File: src/rtl/store_write_buffer_pkg.sv
// Shared types and constants for the store write buffer and its formatter.
package store_write_buffer_pkg;

  // Store width encodings carried on func3.
  localparam logic [2:0] F3_SB = 3'b000;
  localparam logic [2:0] F3_SH = 3'b001;
  localparam logic [2:0] F3_SW = 3'b010;

  // Default buffer geometry: WB_WIDTH = log2(WB_DEPTH).
  localparam int WB_DEPTH = 4;
  localparam int WB_WIDTH = 2;

  // One buffered, already-formatted, word-aligned write.
  typedef struct packed {
    logic        valid;
    logic [29:0] waddr;   // byte address bits [31:2]
    logic [31:0] wdata;   // lane-replicated data
    logic [3:0]  wstrb;   // byte enables
  } wb_entry_t;

endpackage : store_write_buffer_pkg

File: src/rtl/store_write_buffer_format.sv
// Converts a right-justified store (func3 + low address bits) into a
// byte strobe and lane-replicated write data, and flags illegal
// width/alignment combinations. Purely combinational.
module store_write_buffer_format
  import store_write_buffer_pkg::*;
(
  input  logic [1:0]  addr_lo,
  input  logic [31:0] data,
  input  logic [2:0]  func3,
  output logic [3:0]  strb,
  output logic [31:0] wdata,
  output logic        misaligned
);

  // Decode width, pick the byte lanes and replicate the data across them.
  always_comb begin
    strb       = 4'b0000;
    wdata      = 32'h0;
    misaligned = 1'b0;
    unique case (func3)
      F3_SB: begin
        strb  = 4'b0001 << addr_lo;
        wdata = {4{data[7:0]}};
      end
      F3_SH: begin
        strb       = addr_lo[1] ? 4'b1100 : 4'b0011;
        wdata      = {2{data[15:0]}};
        misaligned = addr_lo[0];
      end
      F3_SW: begin
        strb       = 4'b1111;
        wdata      = data;
        misaligned = (addr_lo != 2'b00);
      end
      default: begin
        misaligned = 1'b1;
      end
    endcase
  end

endmodule : store_write_buffer_format

File: src/rtl/store_write_buffer.sv
// Memory-side write buffer for retired stores. Formats each accepted
// store into a word-aligned strobed write, queues it in a small FIFO,
// drains the FIFO to data memory and forwards not-yet-written bytes to
// the load pipeline.
//
// Handshakes:
//   store side  : a store is taken on any edge where st_valid & st_ready;
//                 st_ready depends only on registered state. A store shown
//                 while st_ready is low is not taken.
//   memory side : dmem_wreq and its addr/data/strb stay stable until an
//                 edge where dmem_wack is high; that edge retires the head.
//                 dmem_wack with dmem_wreq low has no effect. Reset may
//                 withdraw a pending request.
module store_write_buffer #(
  parameter int WB_DEPTH = 4,
  parameter int WB_WIDTH = 2
) (
  input  logic        clk,
  input  logic        reset_n,
  input  logic        st_valid,
  input  logic [31:0] st_addr,
  input  logic [31:0] st_data,
  input  logic [2:0]  st_func3,
  output logic        st_ready,
  output logic        st_misaligned,
  output logic        dmem_wreq,
  output logic [31:0] dmem_waddr,
  output logic [31:0] dmem_wdata,
  output logic [3:0]  dmem_wstrb,
  input  logic        dmem_wack,
  input  logic [31:0] ld_addr,
  output logic        wb_fwd_valid,
  output logic [31:0] wb_fwd_data,
  output logic [3:0]  wb_fwd_byte_vector,
  output logic        wb_empty
);

  import store_write_buffer_pkg::*;

  wb_entry_t           entries_q [WB_DEPTH];
  logic [WB_WIDTH-1:0] head_q;
  logic [WB_WIDTH-1:0] tail_q;
  logic [WB_WIDTH:0]   count_q;
  logic                misaligned_q;

  logic [3:0]          fmt_strb;
  logic [31:0]         fmt_wdata;
  logic                fmt_misaligned;

  logic                accept;
  logic                enq;
  logic                deq;

  logic [WB_WIDTH-1:0] fwd_idx;
  logic [3:0]          fwd_vec;
  logic [31:0]         fwd_data;

  // Byte offset of the load is irrelevant to matching; whole words compare.
  logic                unused_ld_lo;
  assign unused_ld_lo = ^ld_addr[1:0];

  store_write_buffer_format u_format (
    .addr_lo    (st_addr[1:0]),
    .data       (st_data),
    .func3      (st_func3),
    .strb       (fmt_strb),
    .wdata      (fmt_wdata),
    .misaligned (fmt_misaligned)
  );

  assign st_ready      = (count_q < (WB_WIDTH+1)'(WB_DEPTH));
  assign accept        = st_valid & st_ready;
  assign enq           = accept & ~fmt_misaligned;
  assign deq           = dmem_wreq & dmem_wack;

  assign dmem_wreq     = entries_q[head_q].valid;
  assign dmem_waddr    = {entries_q[head_q].waddr, 2'b00};
  assign dmem_wdata    = entries_q[head_q].wdata;
  assign dmem_wstrb    = entries_q[head_q].wstrb;

  assign wb_empty      = (count_q == '0);
  assign st_misaligned = misaligned_q;

  // FIFO storage, pointers, occupancy and the one-cycle error pulse.
  always_ff @(posedge clk) begin
    if (!reset_n) begin
      for (int i = 0; i < WB_DEPTH; i++) begin
        entries_q[i] <= '0;
      end
      head_q       <= '0;
      tail_q       <= '0;
      count_q      <= '0;
      misaligned_q <= 1'b0;
    end else begin
      misaligned_q <= accept & fmt_misaligned;
      // Head and tail only coincide when empty (no deq) or full (no enq),
      // so these two writes never target the same slot.
      if (enq) begin
        entries_q[tail_q] <= '{valid: 1'b1,
                               waddr: st_addr[31:2],
                               wdata: fmt_wdata,
                               wstrb: fmt_strb};
        tail_q <= tail_q + WB_WIDTH'(1);
      end
      if (deq) begin
        entries_q[head_q].valid <= 1'b0;
        head_q <= head_q + WB_WIDTH'(1);
      end
      unique case ({enq, deq})
        2'b10:   count_q <= count_q + (WB_WIDTH+1)'(1);
        2'b01:   count_q <= count_q - (WB_WIDTH+1)'(1);
        default: count_q <= count_q;
      endcase
    end
  end

  // Walk entries oldest to youngest so younger matching bytes overwrite
  // older ones; the head keeps forwarding until its write is acknowledged.
  always_comb begin
    fwd_idx  = '0;
    fwd_vec  = 4'b0000;
    fwd_data = 32'h0;
    for (int i = 0; i < WB_DEPTH; i++) begin
      fwd_idx = head_q + WB_WIDTH'(i);
      if (entries_q[fwd_idx].valid &&
          (entries_q[fwd_idx].waddr == ld_addr[31:2])) begin
        for (int b = 0; b < 4; b++) begin
          if (entries_q[fwd_idx].wstrb[b]) begin
            fwd_vec[b]         = 1'b1;
            fwd_data[8*b +: 8] = entries_q[fwd_idx].wdata[8*b +: 8];
          end
        end
      end
    end
  end

  assign wb_fwd_byte_vector = fwd_vec;
  assign wb_fwd_data        = fwd_data;
  assign wb_fwd_valid       = |fwd_vec;

endmodule : store_write_buffer

File: config.mk
export PLATFORM = ihp-sg13g2
export DESIGN_NAME = store_write_buffer
export DESIGN_NICKNAME = d
export VERILOG_FILES = /design/src/rtl/store_write_buffer_pkg.sv /design/src/rtl/store_write_buffer_format.sv /design/src/rtl/store_write_buffer.sv
export SDC_FILE = /design/constraint.sdc
export NUM_CORES = 1
export LEC_CHECK = 0
export BUFFER_PORTS_ARGS = -buffer_cell sg13g2_buf_2
export CAP_MARGIN = 10
export CORE_UTILIZATION = 35
export CTS_CLUSTER_DIAMETER = 40
export DETAILED_ROUTE_END_ITERATION = 7
export PLACE_DENSITY = 0.53
export SLEW_MARGIN = 0
export SYNTH_ARGS = -nofsm -noshare
export SYNTH_HDL_FRONTEND = slang
export SYNTH_SLANG_ARGS = --single-unit
File: constraint.sdc
create_clock -name clk -period 3.05 [get_ports clk]
set_input_delay 0.1525 -clock clk [delete_from_list [all_inputs] [get_ports clk]]
set_output_delay 0.1525 -clock clk [all_outputs]
set_load 0.02 [all_outputs]
==> flow_summary.ini, run 1 <==
[critical_path]
max_stage_delay_ps = 270
path_cells = buf_8 -> buf_1 -> mux2_1 -> xnor2_1 -> nand4_1 -> a221oi_1 -> nand4_1 -> buf_4 -> buf_2 -> nor4_1 -> nor3_1 -> a221oi_1 -> buf_2 -> buf_8
slowest_stage = mux2_1
crit_family = buffers and inverters
worstPathArrival_ps = 2830
worstPathMaxFanout = 8
worstPathBufferInverterCount = 6
end_kind = output port
cp.required_ps = 2900
start_kind = flip-flop
critPathKind = reg2out

[synthesis]
ys_types = 39
ys_ff_latch = 278
synth_top_area_share = 0.337
ys.flop_type = dfrbpq_1
synthTopCellsByCount = 299 x o21ai_1, 278 x dfrbpq_1, 256 x nand3_1
netlist_instances = 2496
avgSynthCellArea_sq_um = 16.2
yosysWarnings = 1
synth_top_area_cell = dfrbpq_1
yosys-top-cells-area = dfrbpq_1 34%, mux4_1 13%, mux2_1 8.3%
synthMostInstantiatedCell = o21ai_1
netlist_area_sq_um = 40500
seq_area_frac_synth = 0.337

[floorplan]
well_tap_count = 0
io_pins = 212
fp.dieW_um = 375
dieArea_sq_um = 141000
core_region_area_sq_um = 114000
initial_utilization = 0.354
die_h_um = 375
rows = 89

[power]
p_per_area_nw_per_um2 = 256
p_leak_nw = 4320
ir_worst_vdd_uv = 6190

[outcome]
violations = fanout limit
status = finished with violations

[sta]
setup_violations = 0
worst_pin_slew_ps = 554
rsz0062_at_grt = true
whs_ps = 46.7
clock.fmax_ghz = 0.335
fin_setup_tns_ps = 0
slew_violations = 0
hold_viol = 0
finalCriticalPeriod_ps = 2980
drv_fanout = 1
fin_crit_sh = 0.978
finClkSkew_ps = 12.0
relSlewSlack = 0.779

[route]
via_per_inst = 6.55
wl_per_cell_um = 34.8
first_pass_iters = 5
wl_mm = 111
final_antenna_net_count = 0
drc = 0
drt-initial-drc-count = 1252
vias = 20900

[grt]
grt_pass1_wl_mm = 163
grt_overflow = 0
gr-usage-all-layers = 0.100
antenna_found_initial = 0
grt_max_degree = 17
grt_pass1_vias = 21200

[clock_network]
cts.sinks = 278
cts_max_level = 4
clk_pin_slew_ps = 20
root_buffer = buf_16
insertion_delay_ps = 340
clk_path_buf_depth = 3
cts_buffers = 88
cts_tree = built

[placed_design]
dp.cells = 2979
placed_cell_area_sq_um = 43500
place_congestion = 0.567
port_buffers = 207
dp_hpwl_mm = 91.1

[min_path]
holdCritPathClass = in2reg

[final_layout]
stdcell_count = 3188
finalInstanceArea_sq_um = 49900
fin_nets = 3234
diodes = 0
drive_gt1_frac = 0.155
area_growth_pct = 23.4
final_util = 0.437

[flow_run]
maxCapViolations = 0
-- sequential cells by signal (all words and copies together) (netlist names), named ones only --
signal,flops
count_q,3
entries_q,268
head_q,2
st_misaligned,1
tail_q,2
-- logic make-up after synthesis --
kind of cell,count (synthesis),synth area share
xor gates and xnor gates,96,0.0344
DFF,278,0.337
and+or+nand+nor,844,0.188
AOI/OAI and AO/OA,502,0.124
other,2,0.000359
muxes,324,0.211
buffers and inverters,450,0.105
-- layer usage --
layer | track usage | up-vias | routed length [um]
Metal1 | - | 10400 | -
Metal5 | 0 | - | 20
Metal4 | 0.00529 | 4 | 5200
Metal3 | 0.170 | 656 | 51700
Metal2 | 0.232 | 9807 | 54100
-- area by class of cell --
type	instances	area [sq um]
Tie cell	280	2030
Fill cell	6928	64200
Timing Repair Buffer	627	6010
Clock inverter	34	249
Clock buffer	113	4820
Sequential cell	278	13600
Multi-Input combinational cell	1766	22700
Inverter	90	503
-- worst register-to-register path, stage delays in order, from the launching register on --
cell and delay [ps]:
dfrbpq_1 180, nor2b_1 240, nand3_1 540, or3_1 380, buf_1 220, buf_1 190, buf_1 170, nand3_1 80
o21ai_1 50
-- worst paths after layout --
| path | from | to | slack (ps) | cells after the start |
|---|---|---|---|---|
| max | head_q[0] | wb_fwd_data[1] | 70 | 14 |
| min | reset_n | count_q[0] | 50 | 2 |
| min reg2reg | entries_q[2][12] | entries_q[2][12] | 310 | 2 |
| max reg2reg | count_q[2] | entries_q[0][22] | 880 | 8 |
-- what timing repair did --
| item | CTS | global route |
|---|---|---|
| hold buffers | 37 | 1 |
| hold endpoints to repair | 49 | 1 |
| setup buffers | 5 | 20 |
| resized for setup | 29 | 62 |
| pin swaps | 14 | 32 |
| setup endpoints to repair | 34 | 33 |
-- report_power, final --
group	total [mW]	internal (mW)	switching (mW)
logic	0.858	0.390	0.468
clock network	6.86	5.08	1.78
registers	5.06	5.02	0.0423
total	12.8	10.5	2.29
-- placed cells by master, fill, tap and decap left out, types with 7 or more instances in the layout --
cell type      count
a221oi_1          47
nand4_1           29
nor2b_1           36
dlygate4sd3_1     38
mux2_1           184
nand3_1          256
mux2_2             7
nand2_1          173
buf_1            270
nor3_1            71
and2_1            47
or2_1             39
nor4_1            51
a22oi_1           36
a21o_1            34
or3_1              9
mux4_1           133
buf_2            269
buf_8             40
xor2_1             9
xnor2_1           87
o21ai_1          299
inv_4              8
or4_1              7
inv_1             98
dfrbpq_1         274
buf_16           100
nor4_2            13
tiehi            278
inv_2             18
and4_1            12
buf_4             23
nor2_1            68
a21oi_1           86
nand2b_1          17
-- per-stage QoR --
step | power, mW | setup slack [ps]
floorplan | 5.67 | 1040
global placement | 5.89 | 200
detailed placement | 5.90 | 200
CTS | 12.8 | -1.46
global route | 13.1 | -86.1
finish | 12.8 | 67.1
No activity file was read; power rests on OpenSTA's default activity.
==> run 2, diff against run 1 <==
--- a/config.mk
+++ b/config.mk
@@ -8,8 +8,9 @@
 export BUFFER_PORTS_ARGS = -buffer_cell sg13g2_buf_2
 export CAP_MARGIN = 10
-export CORE_UTILIZATION = 35
+export CORE_UTILIZATION = 55
+export CTS_BUF_LIST = sg13g2_buf_8
 export CTS_CLUSTER_DIAMETER = 40
 export DETAILED_ROUTE_END_ITERATION = 7
-export PLACE_DENSITY = 0.53
+export PLACE_DENSITY = 0.77
 export SLEW_MARGIN = 0
 export SYNTH_ARGS = -nofsm -noshare
==> constraint.sdc (replaced) <==
create_clock -name clk -period 3.05 [get_ports clk]
set_input_delay 0.305 -clock clk [delete_from_list [all_inputs] [get_ports clk]]
set_output_delay 0.305 -clock clk [all_outputs]
set_load 0.02 [all_outputs]
==> flow_summary.ini, run 2 (synthesis gave the netlist of run 1 again) <==
[placed_design]
dp_hpwl_mm = 83.2
place_congestion = 0.626
port_buffers = 207
dp.cells = 2976
pre_cts_slack_ps = -3.54

[clock_network]
cts_buffers = 74
clk_path_buf_depth = 3
insertion_delay_ps = 340
cts_tree = built
cts.sinks = 278
cts_max_level = 4
clk_pin_slew_ps = 30
root_buffer = buf_8

[outcome]
status = finished with violations
violations = fanout limit, setup timing

[grt]
grt_pass1_wl_mm = 154
grt_max_degree = 17
gr-usage-all-layers = 0.140
grt_pass1_vias = 20800
antenna_found_initial = 0
grt_overflow = 0

[route]
vias = 21900
via_per_inst = 6.93
wl_per_cell_um = 33.2
first_pass_iters = 5
final_antenna_net_count = 0
drc = 0
wl_mm = 105
drt-initial-drc-count = 1880

[critical_path]
r2r_cells = 8
slowest_stage = dfrbpq_2
crit_path_frequent_cell = buf_2
max_stage_delay_ps = 260
critPathKind = reg2out
worstPathArrival_ps = 2780
start_kind = flip-flop
r2r-start = count_q[2]
end_kind = output port
worstPathMaxFanout = 6
r2r_setup_slack_ps = 1140
cp.required_ps = 2740
r2r_end = entries_q[0][55]
path_cells = buf_8 -> mux2_1 -> xnor2_1 -> mux2_1 -> and4_1 -> nand4_1 -> buf_2 -> buf_1 -> buf_1 -> buf_1 -> nor4_1 -> buf_2 -> buf_2 -> a21o_1 -> o21ai_1 -> buf_2

[final_layout]
largest_register_ffs = 268
top_register = entries_q
layout_common_cells = 299 x o21ai_1, 288 x buf_1, 278 x tiehi, 274 x dfrbpq_1, 265 x buf_2
multiInputGateArea_sq_um = 23000
diodes = 0
area_growth_pct = 17.8
drive_gt1_frac = 0.168
fin_nets = 3221
final_common_cell = o21ai_1
stdcell_count = 3162
reg.largest.list = entries_q (268), count_q (3)
fillers = 3393
ff_latch_area_sq_um = 13600

[floorplan]
rows = 71
well_tap_count = 0
initial_utilization = 0.557
die_h_um = 306
io_pins = 212
dieArea_sq_um = 93800
fp.dieW_um = 306
core_region_area_sq_um = 72700

[power]
ir_worst_vdd_uv = 4790
p_per_area_nw_per_um2 = 196
power_mw = 9.34
p_leak_nw = 1890

[sta]
slew_violations = 0
fin_crit_sh = 1.01
clock.fmax_ghz = 0.325
setup_violations = 5
relSlewSlack = 0.814
worst_pin_slew_ps = 467
rsz0062_at_grt = true
whs_ps = 142
hold_viol = 0
finClkSkew_ps = 16.0
worst_slack_ps = -30.5
drv_fanout = 1
finalCriticalPeriod_ps = 3080

[min_path]
holdCritPathClass = in2reg
hold_start = st_data[4]
whs_endpoint = entries_q[3][8]
whs_path_depth = 3

[flow_run]
maxCapViolations = 0
[run 2: cell count changes in the layout (fill, tap and decap cells not counted), sizes merged]
cell         change
buf             +15
inv              -3
dlygate4sd3     -38
[run 2: critical path: cells and delay by family (launching register included)]
| kind | cells | cell delay (ps) |
|---|---|---|
| buf+inv | 8 | 890 |
| xor+xnor | 1 | 210 |
| simple gates | 3 | 540 |
| mux | 2 | 340 |
| flops | 1 | 260 |
| compound gates | 2 | 180 |
[run 2: repair_timing]
action | in CTS | in global routing
endpoints found under the setup margin | 37 | 34
hold buffers | 0 | 0
pin swaps | 18 | 59
setup buffers | 19 | 47
hold endpoints to repair | 0 | 0
gates resized for setup | 46 | 154
[run 2: where the power goes]
group	internal, mW	switching [mW]	total, mW
clock	2.19	1.26	3.45
combinational	0.381	0.465	0.846
sequential	5.01	0.0423	5.05
[run 2: metrics by stage]
step	setup TNS, ps	utilization	area [sq um]
floorplan	0	-	42500
global route	-2940	0.656	47600
global placement	0	0.598	43500
CTS	-45.2	0.636	46200
finish	-104	0.656	47600
detailed placement	-3.54	0.599	43500
[run 2: worst max path at each step]
stage                          from         endpoint  slack (ps)  cells past startpoint
final                     head_q[0]  wb_fwd_data[22]         -30                     16
after global routing      head_q[0]  wb_fwd_data[22]        -160                     16
after CTS                 head_q[0]  wb_fwd_data[24]         -20                     14
after detailed placement  head_q[0]  wb_fwd_data[24]          -4                     14
after global placement    flip-flop   wb_fwd_data[0]         110                     15
after floorplan           head_q[0]   wb_fwd_data[4]         890                     13
[run 2: final cells by class]
cell class,instances,area share
repair buffers,628,0.130
clock buffers,89,0.0441
flip-flops and latches,278,0.286
multi-input cells,1766,0.482
clock inverters,31,0.00506
inverters,90,0.0105
tie cells,280,0.0426
[run 2: metal layers]
| metal | up-vias | wire length, um | track usage |
|---|---|---|---|
| Metal5 | - | 634 | 0.00139 |
| Metal3 | 1316 | 45900 | 0.221 |
| Metal1 | 10400 | - | - |
| Metal4 | 63 | 8410 | 0.0115 |
| Metal2 | 10200 | 49900 | 0.338 |
==> run 3, diff against run 2 <==
- PLACE_DENSITY: 0.77 -> 0.8
- clock period: 3.05 -> 2.6 ns (I/O delays scaled with it)
==> flow_summary.ini, run 3 (synthesis gave the netlist of run 1 again) <==
[sta]
fin_crit_sh = 1.11
finClkSkew_ps = 8.77
worst_pin_slew_ps = 408
rsz0062_at_grt = true
slew_violations = 0
hold_viol = 0
worst_slack_ps = -288
setup_violations = 38
fin_setup_tns_ps = -6620
relSlewSlack = 0.837
clock.fmax_ghz = 0.346
finalCriticalPeriod_ps = 2890
whs_ps = 116
drv_fanout = 0

[grt]
grt_overflow = 0
gr-usage-all-layers = 0.142
antenna_found_initial = 0
grt_pass1_wl_mm = 157
grt_pass1_vias = 21300
grt_max_degree = 9

[final_layout]
largest_register_ffs = 268
diodes = 0
top_register = entries_q
reg.largest.list = entries_q (268), count_q (3)
fin_nets = 3271
layout_common_cells = 299 x o21ai_1, 297 x buf_1, 278 x tiehi, 274 x dfrbpq_1, 274 x buf_2
drive_gt1_frac = 0.185
finalInstanceArea_sq_um = 48500
stdcell_count = 3210
multiInputGateArea_sq_um = 23100
final_util = 0.668
ff_latch_area_sq_um = 13600
final_common_cell = o21ai_1
area_growth_pct = 19.9
fillers = 3296

[power]
ir_worst_vdd_uv = 6910
p_switching_mw = 2.06
pwr-share-clk = 0.342
p_leak_nw = 1860
power_frac_seq = 0.561
intPower_mw = 8.50
power_mw = 10.6
pwr-share-comb = 0.097
p_per_area_nw_per_um2 = 218
switching_share = 0.195

[critical_path]
path_cells = buf_8 -> buf_8 -> buf_4 -> mux2_1 -> mux2_1 -> inv_1 -> a221oi_1 -> nand4_1 -> buf_4 -> nor3_2 -> buf_8 -> buf_2 -> nand3_1 -> a221oi_1 -> buf_2
slowest_stage = a221oi_1
worstPathArrival_ps = 2630
critPathKind = reg2out
end_kind = output port
worstPathBufferInverterCount = 8
max_stage_delay_ps = 260
crit_family = buffers and inverters
crit_path_frequent_cell = buf_8
start_kind = flip-flop
worstPathMaxFanout = 6
r2r-start = count_q[2]
cp.required_ps = 2340

[floorplan]
fp.dieW_um = 306
core_region_area_sq_um = 72700
initial_utilization = 0.557
dieArea_sq_um = 93800
well_tap_count = 0
rows = 71
io_pins = 212
die_h_um = 306

[clock_network]
clk_pin_slew_ps = 30
clk_path_buf_depth = 3
cts_max_level = 3
cts_hold_buf = 0
cts_tree = built
cts.sinks = 278
root_buffer = buf_8
cts_buffers = 65
insertion_delay_ps = 320

[route]
drt-initial-drc-count = 2191
first_pass_iters = 5
via_per_inst = 7.05
vias = 22600
wl_per_cell_um = 33.8
drc = 0
final_antenna_net_count = 0
wl_mm = 109

[placed_design]
dp_hpwl_mm = 83.5
placed_cell_area_sq_um = 44000
port_buffers = 207
dp.cells = 2999
place_congestion = 0.622
pre_cts_slack_ps = -126

[min_path]
holdCritPathClass = in2reg
hold_start = st_data[5]

[outcome]
status = finished with violations
violations = setup timing

[flow_run]
maxCapViolations = 0
==> run 3: cell count changes in the layout (fill, tap and decap cells not counted), sizes merged <==
| cell | before | now |
|---|---|---|
| buf | 717 | 760 |
| inv | 121 | 126 |
==> run 3: power by group through the flow <==
stage,clock network (mW),logic [mW],registers (mW)
3_5_place_dp,0,0.939,5.97
3_3_place_gp,0,0.919,5.97
6_report,3.61,1.03,5.92
2_1_floorplan,0,0.712,5.94
4_1_cts,3.58,0.972,5.92
5_1_grt,3.77,1.09,5.92
==> run 3: final timing paths <==
path	end	slack, ps	cells after the start
setup / recovery	wb_fwd_data[1]	-290	15
hold / removal	entries_q[3][9]	120	3
setup reg to reg	entries_q[2][59]	730	9
hold reg to reg	entries_q[2][19]	310	2
==> run 3: layout make-up <==
| type | instances | share of cell area |
|---|---|---|
| flip-flops and latches | 278 | 0.281 |
| inverters | 90 | 0.0105 |
| clock buffers | 73 | 0.0355 |
| multi-input cells | 1766 | 0.476 |
| clock inverters | 36 | 0.00670 |
| repair buffers | 687 | 0.149 |
| tie cells | 280 | 0.0419 |
==> run 3: per-layer routing <==
metal   vias up  routed length [um]  GRT usage  share of wire
Metal1    10400                   -          -              -
Metal2    10600               51500      0.348           0.47
Metal3     1527               46000      0.219           0.42
Metal4       63               10400     0.0130          0.096
Metal5        -                 696   0.000586         0.0064
==> run 3: worst register-to-register path, delay by kind of cell (launching register included) <==
kind / cells / stage delay [ps]
buffers and inverters: 4 / 800
AND/OR/NAND/NOR: 4 / 720
AO/OA/AOI/OAI: 1 / 50
flip-flops: 1 / 190
==> run 3: what timing repair did <==
item	in CTS	in global routing
pin swaps	61	80
gates resized for setup	145	126
setup buffers	76	30
setup endpoints to repair	37	38
